`src/rtl/uart_rx_if.sv`:
```
// Serial receive bundle: the line input plus the byte/status outputs of uart_rx.
// master drives the line and watches results; slave is the receiver itself.
interface uart_rx_if;
  logic       rx;
  logic [7:0] data;
  logic       valid;
  logic       busy;
  logic       frame_err;
  logic       parity_err;

  modport master (output rx, input data, valid, busy, frame_err, parity_err);
  modport slave  (input rx, output data, valid, busy, frame_err, parity_err);
endinterface

```
`src/rtl/uart_rx.sv`:
```
// UART receiver, 8N1 by default. Define UART_RX_PARITY_EN for 8E1 frames
// with an even-parity check reported on parity_err.
// Bits are sampled at their midpoint by a clock-count timer; a byte is
// published with a one-cycle valid when its stop bit samples high.
module uart_rx #(
  parameter int CLOCK_RATE     = 10,
  parameter int BAUD_RATE      = 1,
  parameter int CLOCKS_PER_BIT = CLOCK_RATE / BAUD_RATE
) (
  input logic     clk,
  input logic     rst,
  uart_rx_if.slave bus
);
  generate
    if (CLOCKS_PER_BIT < 4) begin : g_bad_cpb
      $error("uart_rx: CLOCKS_PER_BIT must be >= 4");
    end
  endgenerate

  localparam int TW = $clog2(CLOCKS_PER_BIT);
  localparam logic [TW-1:0] HALF = TW'(CLOCKS_PER_BIT / 2 - 1);
  localparam logic [TW-1:0] FULL = TW'(CLOCKS_PER_BIT - 1);

`ifdef UART_RX_PARITY_EN
  typedef enum logic [2:0] {S_IDLE, S_START, S_DATA, S_PARITY, S_STOP} state_t;
`else
  typedef enum logic [2:0] {S_IDLE, S_START, S_DATA, S_STOP} state_t;
`endif

  state_t        state;
  logic [TW-1:0] timer;
  logic [2:0]    bidx;
  logic [7:0]    shreg;
  logic [7:0]    data_q;
  logic          valid_q, busy_q, ferr_q, perr_q;
  logic          rx_m, rx_s, rx_d;
`ifdef UART_RX_PARITY_EN
  logic          par;
`endif

  // Two-flop synchroniser plus one history flop for falling-edge detection.
  always_ff @(posedge clk) begin
    if (rst) begin
      rx_m <= 1'b1;
      rx_s <= 1'b1;
      rx_d <= 1'b1;
    end else begin
      rx_m <= bus.rx;
      rx_s <= rx_m;
      rx_d <= rx_s;
    end
  end

  // Frame state machine with registered status strobes.
  always_ff @(posedge clk) begin
    if (rst) begin
      state   <= S_IDLE;
      timer   <= '0;
      bidx    <= '0;
      shreg   <= '0;
      data_q  <= '0;
      valid_q <= 1'b0;
      busy_q  <= 1'b0;
      ferr_q  <= 1'b0;
      perr_q  <= 1'b0;
`ifdef UART_RX_PARITY_EN
      par     <= 1'b0;
`endif
    end else begin
      valid_q <= 1'b0;
      ferr_q  <= 1'b0;
      perr_q  <= 1'b0;
      case (state)
        S_IDLE: begin
          // Edge-triggered: a line stuck low after a framing error never restarts.
          if (rx_d && !rx_s) begin
            timer <= '0;
            state <= S_START;
          end
        end
        S_START: begin
          busy_q <= 1'b1;
          if (timer == HALF) begin
            if (!rx_s) begin
              timer <= '0;
              bidx  <= '0;
              state <= S_DATA;
            end else begin
              // Start bit gone by its midpoint: a glitch, drop it silently.
              busy_q <= 1'b0;
              state  <= S_IDLE;
            end
          end else begin
            timer <= timer + 1'b1;
          end
        end
        S_DATA: begin
          if (timer == FULL) begin
            timer <= '0;
            shreg <= {rx_s, shreg[7:1]};
            bidx  <= bidx + 1'b1;
            if (bidx == 3'd7) begin
`ifdef UART_RX_PARITY_EN
              state <= S_PARITY;
`else
              state <= S_STOP;
`endif
            end
          end else begin
            timer <= timer + 1'b1;
          end
        end
`ifdef UART_RX_PARITY_EN
        S_PARITY: begin
          if (timer == FULL) begin
            timer <= '0;
            par   <= rx_s;
            state <= S_STOP;
          end else begin
            timer <= timer + 1'b1;
          end
        end
`endif
        S_STOP: begin
          // Leave at the stop midpoint so a following start edge is not missed.
          if (timer == FULL) begin
            timer  <= '0;
            state  <= S_IDLE;
            busy_q <= 1'b0;
            if (rx_s) begin
              data_q  <= shreg;
              valid_q <= 1'b1;
`ifdef UART_RX_PARITY_EN
              perr_q  <= ^{shreg, par};
`endif
            end else begin
              ferr_q <= 1'b1;
            end
          end else begin
            timer <= timer + 1'b1;
          end
        end
        default: begin
          state  <= S_IDLE;
          busy_q <= 1'b0;
        end
      endcase
    end
  end

  assign bus.data      = data_q;
  assign bus.valid     = valid_q;
  assign bus.busy      = busy_q;
  assign bus.frame_err = ferr_q;
  assign bus.parity_err = perr_q;
endmodule

```
`src/flat_wrapper.sv`:
```
// flat-port wrapper written by rule: the top's interface ports become plain ports
module uart_rx_flat 
#(
  parameter int CLOCK_RATE     = 10,
  parameter int BAUD_RATE      = 1,
  parameter int CLOCKS_PER_BIT = CLOCK_RATE / BAUD_RATE
)
  (clk, rst, bus_rx, bus_data, bus_valid, bus_busy, bus_frame_err, bus_parity_err);
  uart_rx_if bus_i ();
  input logic clk;
  input logic rst;
  input wire logic [$bits(bus_i.rx)-1:0] bus_rx;
  output wire logic [$bits(bus_i.data)-1:0] bus_data;
  output wire logic [$bits(bus_i.valid)-1:0] bus_valid;
  output wire logic [$bits(bus_i.busy)-1:0] bus_busy;
  output wire logic [$bits(bus_i.frame_err)-1:0] bus_frame_err;
  output wire logic [$bits(bus_i.parity_err)-1:0] bus_parity_err;
  assign bus_i.rx = bus_rx;
  assign bus_data = bus_i.data;
  assign bus_valid = bus_i.valid;
  assign bus_busy = bus_i.busy;
  assign bus_frame_err = bus_i.frame_err;
  assign bus_parity_err = bus_i.parity_err;
  uart_rx #(.CLOCK_RATE(CLOCK_RATE), .BAUD_RATE(BAUD_RATE), .CLOCKS_PER_BIT(CLOCKS_PER_BIT)) u_core (.clk(clk), .rst(rst), .bus(bus_i));
endmodule
```
`config.mk`:
```
export PLATFORM = asap7
export DESIGN_NAME = uart_rx_flat
export DESIGN_NICKNAME = d
export VERILOG_FILES = /design/src/rtl/uart_rx_if.sv /design/src/rtl/uart_rx.sv /design/src/flat_wrapper.sv
export SDC_FILE = /design/constraint.sdc
export NUM_CORES = 1
export LEC_CHECK = 0
export BUFFER_PORTS_ARGS = -buffer_cell BUFx3_ASAP7_75t_R
export CAP_MARGIN = 15
export CORE_ASPECT_RATIO = 1.5
export CORE_MARGIN = 1.5
export CORE_UTILIZATION = 40
export CORNER = BC
export DETAILED_ROUTE_END_ITERATION = 8
export SETUP_SLACK_MARGIN = 30.0
export SLEW_MARGIN = 0
export SYNTH_ARGS = -nofsm -noshare
export SYNTH_HDL_FRONTEND = slang
export SYNTH_SLANG_ARGS = --single-unit
export TNS_END_PERCENT = 10
```
`constraint.sdc`:
```
# times in ps, capacitances in fF
create_clock -name clk -period 240 [get_ports clk]
set_input_delay 24 -clock clk [delete_from_list [all_inputs] [get_ports clk]]
set_output_delay 24 -clock clk [all_outputs]
set_load 1 [all_outputs]
```
Word level (Yosys, flattened, before mapping)
Cells that the tools add are included.
Word-level totals
  input port bits: 3
  output and inout port bits: 12
  word-level logic and storage cells: 64
  register bits after elaboration: 32
Cells by class
  reduce and logical (&&, ||, !) cells: 14
  bitwise logic cells: 3
  equality and inequality tests: 13
  $add $sub $neg: 2
  mux-type cells: 21
Operators by type and width (count)
  2-to-1 mux 3 bit: 8
  2-to-1 mux 4 bit: 4
  one-hot mux 3 bit (4 select lines): 1
  one-hot mux 4 bit (3 select lines): 1
  inequality test 2 x 1 -> 1 bit, second input constant: 5
  equality test 3 x 2 -> 1 bit, second input constant: 2
  one-hot mux 3 bit (2 select lines): 1
  AND reduction 3 bit: 2
  AND reduction 5 bit: 1
  adder 4 x 1 -> 4 bit, second input constant: 1
  equality test 4 x 3 -> 1 bit, second input constant: 1
  equality test 4 bit, second input constant: 1
  2-to-1 mux 1 bit: 4
  AND reduction 2 bit: 2
  AND reduction 4 bit: 1
  OR reduction 2 bit: 2
  adder 3 x 1 -> 3 bit, second input constant: 1
  equality test 3 x 1 -> 1 bit, second input constant: 1
  equality test 3 bit, second input constant: 1
  zero test 3 bit: 1
  inequality test 3 bit, second input constant: 1
  NOT 1 bit: 3
  one-hot mux 1 bit (3 select lines): 1
  nonzero test 3 bit: 1
  6 further kinds: 6

Depth between registers and ports, before layout
Gate-level depths: netlist of run 1.
  depth after elaboration: 4
  mapped depth: 7

Worst setup path before layout of run 1
No wires, ideal clock.
  path type: register to register
  start point: reg u_core.timer[2]
  end point: reg u_core.data_q[5], in the netlist u_core.bus.data[5]
  slack: 53.1 ps
  cell stages (with the launch flop): 7
  data arrival time: 176.8 ps
  setup time: 10.1 ps
  buffers on the path: 1
  cells stage by stage: DFFHQNx1 INVx4 OR5x1 NOR3x2 BUFx6f NAND2x1 OA211x2
On the way
  cells in the longest elaborated chain, start to end: 2
RTL lines
  from (decl): RTL line uart_rx.sv:31  | logic [TW-1:0] timer;
  from (signal assigned): RTL line uart_rx.sv:94  | timer <= timer + 1'b1;
  from (signal assigned): RTL line uart_rx.sv:110  | timer <= timer + 1'b1;
  from (signal assigned): RTL line uart_rx.sv:140  | timer <= timer + 1'b1;
  equality test 4 bit: RTL line uart_rx.sv:126  | if (timer == FULL) begin
  AND reduction 3 bit (no line)
  to (signal assigned): RTL line uart_rx.sv:131  | data_q <= shreg;
  to (decl): RTL line uart_rx.sv:34  | logic [7:0] data_q;
No other way between the ends.
A chain may end at the register's enable or synchronous reset.

Worst setup path after layout of run 1
  start point: reg u_core.timer[1]
  end point: reg u_core.data_q[7], in the netlist u_core.bus.data[7]
Same word-level chain as after synthesis.

==> run summary, run 1 <==
Flops & latches, synth - 31
Setup tns final - 0 ps
I/O pin count - 15
Pwr Density - 20400 nW/um2
Hold Crit Depth - 2
Clock skew - 2.89 ps
Drt pass-1 iters - 3
Syn Nets - 164
Switching share of power - 0.324
CTS tree - done
Fin. Hold Viols - 0
GPL Wtd Cong - 0.507
Avg Cell Area, Syn - 0.133 um2
Worst Path Required - 276 ps
Total power draw - 0.499 mW
# rows - 32
Yosys cell types - 33
# diodes - 0
Avg Vias per Cell - 5.81
# port buffers - 13
Worst-Margin Slew - 115 ps
Final worst slack - 52.4 ps
Fill count - 274
Ys Warns - 1
PostCTS Resize Cnt - 0
Die width - 8.98 um
Die Ht - 12.0 um
Top area cells in the synthesized netlist - DFFHQNx1, OA211x2, NAND2x1
Vias in the first global route - 1353
DP HPWL - 263 um
Critical path type - flip-flop to flip-flop
Internal power - 0.338 mW
Storage cell area - 9.04 um2
Pin count of the biggest net entering global routing - 27
Status - finished clean
CP peak stage delay - 59 ps
Final hold slack - 5.95 ps
Starting Density - 0.419
Antenna-violating nets left - 0
CTS buffer count - 5
Die ar. - 108 um2
Place WS - 48.7 ps
Clock Path Buffers - 2
Synth top area share - 0.421
GRT Total Usage - 0.0424
CP max-delay cell - DFFHQNx1
CP Cell Sequence - INVx2 -> OR5x1 -> NOR3x2 -> NAND2x1 -> OA211x2
Area leader, netlist - DFFHQNx1
Crit path buffers/inverters - 1
Unrepaired setup endpoints after global routing - false
Combinational fraction of design power - 0.262
Synth Cell Area - 21.5 um2
Max-cap violations - 0
Delay-heaviest family, CP - simple AND/OR/NAND/NOR gates
CP Capture Type - flip-flop
Cell count along the critical path - 5
# DRC - 0
CTS HTree Levels - 2
Critical path fanouts, max - 17
Post-Place Cell Area - 23.8 um2
Synth-to-layout area growth - 14.2%
Synthesized netlist cell count - 161
Layout Nets - 178
Max Transition Viols Final - 0
Psw - 0.162 mW
Root Driver - BUFx2
Cts hold-fix bufs - 1
Fin crit share - 0.782
Sequential Power Share - 0.474
Wirelength, routed - 355 um
Hold Crit Class - primary input to flip-flop
Grt ovf - 0
Footprint of the multi-input gates - 10.3 um2
Worst EP arrival - 224 ps
Leak pwr - 15.6 nW
Peak VDD IR - 0.00342 V
First-pass GRT wire length - 597 um
Vias - 1388
Clock latency on the worst-skew pair - 36 ps
F_max - 5330 MHz
Share of cells above drive strength 1 - 0.349
Drt initial violations - 27
Final non-filler cell area - 24.5 um2
CTS sink cnt - 31
R2R cell count - 5
Seq/Total Area, Yosys - 0.421
Worst rel slew slack - 0.640
Post CTS Setup Buffer Count - 0
Worst-path clk slew - 21 ps
Post-route minimum period - 188 ps
Final setup violation count - 0
Clock Power Share - 0.264
Wire length per cell - 1.49 um
Kind of start point of the critical path - flip-flop
CORE AREA - 51.3 um2
-- power groups by stage --
stage                     registers [mW]  logic (mW)  clock network (mW)
after detailed placement           0.245       0.130                   0
final                              0.237       0.131               0.132
after floorplan                    0.235       0.125                   0
after global routing               0.237       0.136               0.140
after global placement             0.244       0.130                   0
after CTS                          0.236       0.130               0.134
-- registers in the layout, indices dropped and copies added, names as in the netlist --
register	cells
u_core.state	2
u_core.bus.valid	1
u_core.bus.data	8
u_core.bus.busy	1
u_core.rx_s	1
u_core.timer	4
u_core.shreg	8
u_core.bidx	3
u_core.rx_d	1
u_core.rx_m	1
u_core.bus.frame_err	1
-- synthesized netlist by cell type, drive strengths merged --
library cell  instances
DFFHQN               31
INV                  25
NAND2                24
OA211                19
AO21                  9
BUF                   9
AND2                  6
NOR2                  4
AND3                  3
AND5                  3
OAI21                 3
OR2                   3
OR3                   3
OR4                   3
OR5                   3
AND4                  2
XNOR2                 2
AO211                 1
AO221                 1
AO32                  1
AOI21                 1
AOI221                1
NOR3                  1
OA222                 1
OAI22                 1
TIELO                 1
-- kinds of logic after synthesis --
kind of cell / Yosys count / share of synthesized area
xor gates and xnor gates: 2 / 0.0149
DFF: 31 / 0.421
and+or+nand+nor: 55 / 0.256
other: 1 / 0.00204
AOI/OAI and AO/OA: 38 / 0.209
buffers and inverters: 34 / 0.0977
-- layout by cell type, fill, tap and decap left out, types with 2 or more instances in the layout --
master / count
AND2x2: 6
AND3x1: 3
AND4x1: 2
AND5x1: 2
AO21x1: 9
BUFx2: 6
BUFx3: 15
DFFHQNx1: 31
INVx1: 22
NAND2x1: 23
NOR2x1: 4
OA211x2: 19
OAI21x1: 3
OR2x2: 3
OR3x1: 3
OR4x1: 3
OR5x1: 3
XNOR2x2: 2
-- metrics by stage --
step                       util  cells
final                     0.478    239
after global routing      0.478    239
after CTS                 0.478    239
after detailed placement  0.463    231
after global placement    0.463    231
after floorplan               -    161
-- final cells by class --
cell class / count / area share
well taps: 64 / 0.0761
flip-flops and latches: 31 / 0.368
inverters: 25 / 0.0481
repair buffers: 16 / 0.0564
multi-input cells: 95 / 0.420
clock buffers: 7 / 0.0291
tie cells: 1 / 0.00178
-- final timing paths --
path                                                    from                         endpoint  slack, ps
worst max-delay path            u_core.timer[1]$_SDFFE_PP0P_  u_core.bus.data[7]$_SDFFE_PP0P_         52
worst min-delay path                                     rst           u_core.rx_m$_SDFF_PP1_          6
worst max register to register  u_core.timer[1]$_SDFFE_PP0P_  u_core.bus.data[7]$_SDFFE_PP0P_         52
worst min register to register        u_core.rx_m$_SDFF_PP1_           u_core.rx_s$_SDFF_PP1_         31
-- metal layers --
metal  share of wire  GRT usage  vias up  wire (um)
M2              0.39     0.0839      752        140
M4             0.042     0.0155       13         15
M7                 0          0        -          0
M5             0.025     0.0133        0          9
M3              0.54     0.0917       48        190
M6                 0          0        0          0
M1                 -          -      575          -
No activity file was read; power rests on OpenSTA's default activity.
==> run 2, diff against run 1 <==
==> constraint.sdc (replaced) <==
# times in ps, capacitances in fF
create_clock -name clk -period 150 [get_ports clk]
set_input_delay 15 -clock clk [delete_from_list [all_inputs] [get_ports clk]]
set_output_delay 15 -clock clk [all_outputs]
set_load 1 [all_outputs]
==> run summary, run 2 (synthesis gave the netlist of run 1 again) <==
F_max - 5990 MHz (was 5330 MHz)
Antenna-violating nets left - 0 (unchanged)
# rows - 32 (unchanged)
Pin count of the biggest net entering global routing - 18 (was 27)
Drt initial violations - 24 (was 27)
Clock Path Buffers - 2 (unchanged)
Worst Path Required - 180 ps (was 276 ps)
Vias in the first global route - 1580 (was 1353)
Avg Vias per Cell - 5.77 (was 5.81)
Worst hold start - rst (unchanged)
CP max-delay cell - DFFHQNx2 (was DFFHQNx1)
CTS HTree Levels - 2 (unchanged)
Die Ht - 12.0 um (unchanged)
Final worst slack - -16.8 ps (was 52.4 ps)
Leak pwr - 20.0 nW (was 15.6 nW)
Worst rel slew slack - 0.820 (was 0.640)
Grt ovf - 0 (unchanged)
Critical path type - flip-flop to flip-flop (unchanged)
Kind of start point of the critical path - flip-flop (unchanged)
Max Transition Viols Final - 0 (unchanged)
# diodes - 0 (unchanged)
CP Capture Type - flip-flop (unchanged)
Critical path fanouts, max - 6 (was 17)
# port buffers - 13 (unchanged)
Status - complete, but fails checks (was finished clean)
Failing checks - setup timing
Wirelength, routed - 396 um (was 355 um)
GPL Wtd Cong - 0.525 (was 0.507)
Root Driver - BUFx2 (unchanged)
Total power draw - 0.926 mW (was 0.499 mW)
Peak VDD IR - 0.00552 V (was 0.00342 V)
CTS tree - done (unchanged)
CTS buffer count - 5 (unchanged)
Non-Filler Instances - 274 (was 239)
Clock skew - 4.37 ps (was 2.89 ps)
CP Cell Sequence - BUFx3 -> OR4x1 -> AO21x2 -> AOI21x1 -> OA211x2 (was INVx2 -> OR5x1 -> NOR3x2 -> NAND2x1 -> OA211x2)
Worst-path clk slew - 24 ps (was 21 ps)
Synth-to-layout area growth - 29.6% (was 14.2%)
Hold worst-path end - u_core.bidx[2]$_SDFFE_PP0P_ (was u_core.rx_m$_SDFF_PP1_)
Final setup violation count - 27 (was 0)
Share of cells above drive strength 1 - 0.486 (was 0.349)
Commonest non-fill, non-tap cell in the layout - BUFx3 (was DFFHQNx1)
Post-route minimum period - 167 ps (was 188 ps)
Hold Crit Class - primary input to flip-flop (unchanged)
Placed insts - 259 (was 231)
GRT Total Usage - 0.0481 (was 0.0424)
Clock latency on the worst-skew pair - 38 ps (was 36 ps)
Worst-Margin Slew - 57.7 ps (was 115 ps)
Pwr Density - 33200 nW/um2 (was 20400 nW/um2)
Vias - 1582 (was 1388)
Fin crit share - 1.11 (was 0.782)
Starting Density - 0.419 (unchanged)
R2R cell count - 5 (unchanged)
Unrepaired setup endpoints after global routing - true (was false)
Final non-filler cell area - 27.9 um2 (was 24.5 um2)
Die width - 8.98 um (unchanged)
Drt pass-1 iters - 4 (was 3)
R2r endpoint - u_core.state[1]$_SDFFE_PP0P_ (was u_core.bus.data[7]$_SDFFE_PP0P_)
Max-cap violations - 0 (unchanged)
Post-Place Cell Area - 26.4 um2 (was 23.8 um2)
Worst r2r src - u_core.timer[0]$_SDFFE_PP0P_ (was u_core.timer[1]$_SDFFE_PP0P_)
CTS sink cnt - 31 (unchanged)
Layout Nets - 212 (was 178)
Hold Crit Depth - 4 (was 2)
# DRC - 0 (unchanged)
Reg2reg setup slack - -17 ps (was 52 ps)
First-pass GRT wire length - 672 um (was 597 um)
Setup tns final - -317 ps (was 0 ps)
DP HPWL - 307 um (was 263 um)
CORE AREA - 51.3 um2 (unchanged)
Fin. Hold Viols - 0 (unchanged)
Wire length per cell - 1.45 um (was 1.49 um)
Most frequent cells in the layout - BUFx3, DFFHQNx1, NAND2x1, INVx1, OA211x2 (was DFFHQNx1, NAND2x1, INVx1, OA211x2, BUFx3)
CP peak stage delay - 54 ps (was 59 ps)
Worst EP arrival - 196 ps (was 224 ps)
Die ar. - 108 um2 (unchanged)
I/O pin count - 15 (unchanged)
-- run 2: area by class of cell --
class | count | area [um2]
clock buffers | 8 | 0.787
flip-flops and latches | 31 | 9.10
repair buffers | 50 | 4.55
inverters | 25 | 1.18
multi-input cells | 95 | 10.3
tie cells | 1 | 0.0437
fillers | 286 | 23.5
well taps | 64 | 1.87
-- run 2: worst max path at each step --
stage                                       from  cells after the start                               to
floorplan           u_core.timer[2]$_SDFFE_PP0P_                      6  u_core.bus.data[5]$_SDFFE_PP0P_
global placement    u_core.state[0]$_SDFFE_PP0P_                      4  u_core.bus.data[5]$_SDFFE_PP0P_
detailed placement  u_core.state[0]$_SDFFE_PP0P_                      6     u_core.timer[3]$_SDFFE_PP0P_
CTS                 u_core.timer[2]$_SDFFE_PP0P_                      6     u_core.shreg[6]$_SDFFE_PP0P_
global route        u_core.timer[2]$_SDFFE_PP0P_                      6     u_core.shreg[6]$_SDFFE_PP0P_
finish              u_core.timer[0]$_SDFFE_PP0P_                      5     u_core.state[1]$_SDFFE_PP0P_
-- run 2: metrics by stage --
| stage | hold slack [ps] | util | worst slack (ps) |
|---|---|---|---|
| after global placement | 30.4 | 0.514 | -22.5 |
| after CTS | 8.58 | 0.543 | -15.4 |
| final | 9.26 | 0.543 | -16.8 |
| after detailed placement | 30.5 | 0.514 | -24.1 |
| after global routing | 10.0 | 0.543 | -20.4 |
| after floorplan | 19.5 | - | -32.9 |
-- run 2: where the power goes --
| group | switching (mW) | internal, mW |
|---|---|---|
| Combinational | 0.154 | 0.181 |
| Sequential | 0.0224 | 0.346 |
| Clock | 0.108 | 0.114 |
| Total | 0.285 | 0.641 |
-- run 2: worst max-delay path: cells and delay by family, from the launching register on --
family          cells  cell delay (ps)
compound gates      3               60
buf+inv             1               20
flops               1               54
simple gates        1               23
-- run 2: repair_timing --
| item | CTS | global route |
|---|---|---|
| pin swaps | 7 | 5 |
| hold buffers | 4 | 0 |
| endpoints found under the hold margin | 3 | 0 |
| setup buffers | 2 | 0 |
| setup endpoints to repair | 28 | 29 |
| resized for setup | 5 | 0 |
| cloned | 1 | 0 |
-- run 2: per-layer routing --
metal	track usage	up-vias	routed length [um]
M7	0	-	0
M6	0	0	0
M5	0.0243	0	21
M4	0.0151	22	17
M3	0.105	78	218
M2	0.0877	838	139
M1	-	644	-
==> run 3, diff against run 2 <==
--- a/config.mk
+++ b/config.mk
@@ -12,6 +12,7 @@
 export CORE_UTILIZATION = 40
 export CORNER = BC
 export DETAILED_ROUTE_END_ITERATION = 8
+export REMOVE_ABC_BUFFERS = 1
 export SETUP_SLACK_MARGIN = 30.0
 export SLEW_MARGIN = 0
 export SYNTH_ARGS = -nofsm -noshare
==> run summary, run 3 (synthesis gave the netlist of run 1 again) <==
CORE AREA - 51.3 um2 (unchanged)
GPL Wtd Cong - 0.496 (was 0.525)
Post-route minimum period - 165 ps (was 167 ps)
Failing checks - setup timing (unchanged)
DP HPWL - 297 um (was 307 um)
Worst-Margin Slew - 47.5 ps (was 57.7 ps)
R2R cell count - 6 (was 5)
# DRC - 0 (unchanged)
Root Driver - BUFx2 (unchanged)
Die ar. - 108 um2 (unchanged)
Leak pwr - 19.5 nW (was 20.0 nW)
# rows - 32 (unchanged)
Die Ht - 12.0 um (unchanged)
Peak VDD IR - 0.00594 V (was 0.00552 V)
Final worst slack - -15.2 ps (was -16.8 ps)
Unrepaired setup endpoints after global routing - true (unchanged)
Critical path type - flip-flop to flip-flop (unchanged)
Max Transition Viols Final - 0 (unchanged)
Status - complete, but fails checks (unchanged)
Grt ovf - 0 (unchanged)
Clock latency on the worst-skew pair - 38 ps (about the same)
Worst rel slew slack - 0.852 (was 0.820)
Wire length per cell - 1.48 um (was 1.45 um)
Place WS - -22.8 ps (was -24.1 ps)
Max-cap violations - 0 (unchanged)
Pin count of the biggest net entering global routing - 20 (was 18)
Hold Crit Depth - 4 (unchanged)
CP Capture Type - flip-flop (unchanged)
CTS sink cnt - 31 (unchanged)
Commonest non-fill, non-tap cell in the layout - BUFx3 (unchanged)
Final hold slack - 8.49 ps (was 9.26 ps)
Hold Crit Class - primary input to flip-flop (unchanged)
Avg Vias per Cell - 5.59 (was 5.77)
CTS buffer count - 5 (unchanged)
Drt initial violations - 32 (was 24)
Final core utilization - 0.536 (was 0.543)
Die width - 8.98 um (unchanged)
Fin. Hold Viols - 0 (unchanged)
Fin crit share - 1.10 (was 1.11)
Critical path fanouts, max - 8 (was 6)
GRT Total Usage - 0.0467 (was 0.0481)
Drt pass-1 iters - 2 (was 4)
Clock Path Buffers - 2 (unchanged)
Worst EP arrival - 196 ps (about the same)
Vias in the first global route - 1539 (was 1580)
Vias - 1504 (was 1582)
Kind of start point of the critical path - flip-flop (unchanged)
Total power draw - 0.903 mW (was 0.926 mW)
Antenna-violating nets left - 0 (unchanged)
CTS HTree Levels - 2 (unchanged)
I/O pin count - 15 (unchanged)
Synth-to-layout area growth - 27.9% (was 29.6%)
Clock skew - 3.12 ps (was 4.37 ps)
Layout Nets - 207 (was 212)
Worst-path clk slew - 23 ps (was 24 ps)
Pwr Density - 32800 nW/um2 (was 33200 nW/um2)
Share of cells above drive strength 1 - 0.463 (was 0.486)
First-pass GRT wire length - 642 um (was 672 um)
Final setup violation count - 27 (unchanged)
Wirelength, routed - 398 um (was 396 um)
# port buffers - 13 (unchanged)
Most frequent cells in the layout - BUFx3, DFFHQNx1, INVx1, NAND2x1, OA211x2 (was BUFx3, DFFHQNx1, NAND2x1, INVx1, OA211x2)
# diodes - 0 (unchanged)
Worst Path Required - 181 ps (was 180 ps)
CTS tree - done (unchanged)
Starting Density - 0.419 (unchanged)
F_max - 6050 MHz (was 5990 MHz)
==> run 3: through the flow <==
| step | area (um2) | std cells | setup TNS (ps) |
|---|---|---|---|
| after floorplan | 20.6 | 152 | -883 |
| after global placement | 26.1 | 255 | -446 |
| after detailed placement | 26.1 | 255 | -461 |
| after CTS | 27.5 | 269 | -265 |
| after global routing | 27.5 | 269 | -374 |
| final | 27.5 | 269 | -293 |
==> run 3: worst max-delay path, cell delays in order, from the launching register on <==
cell and delay [ps]:
DFFHQNx1 49, INVx4 8, BUFx6f 13, OR5x1 40
BUFx6f 20, NAND2x1 8, OA211x2 20
==> run 3: per-layer routing <==
layer,routed length [um],track usage
M2,149,0.0844
M3,221,0.105
M4,18,0.0175
M5,9,0.0174
M6,0,0
M7,0,0
==> run 3: layout make-up <==
type	count	area (um2)
tap	64	1.87
tie	1	0.0437
clock buffer	6	0.598
fill	276	23.8
multi-input combinational	95	10.4
clock inverter	2	0.175
timing repair buffer	45	4.17
inverter	25	1.18
sequential	31	9.04
==> run 3: worst paths after layout <==
path,from,endpoint,slack (ps)
worst max register to register,u_core.timer[2]$_SDFFE_PP0P_,u_core.shreg[2]$_SDFFE_PP0P_,-15
worst min-delay path,rst,u_core.bidx[2]$_SDFFE_PP0P_,8
worst max-delay path,u_core.timer[2]$_SDFFE_PP0P_,u_core.shreg[2]$_SDFFE_PP0P_,-15
worst min register to register,u_core.rx_m$_SDFF_PP1_,u_core.rx_s$_SDFF_PP1_,31
==> run 3: where the power goes <==
part / switching (mW) / internal (mW)
logic: 0.161 / 0.166
clock network: 0.121 / 0.0990
registers: 0.0130 / 0.343
total: 0.295 / 0.608
==> run 3: what timing repair did <==
action,CTS,global route
setup endpoints to repair,28,30
gates resized for setup,4,1
pin swaps,13,5
hold buffers,4,0
gates cloned,1,0
endpoints found under the hold margin,3,0
setup buffers,1,0
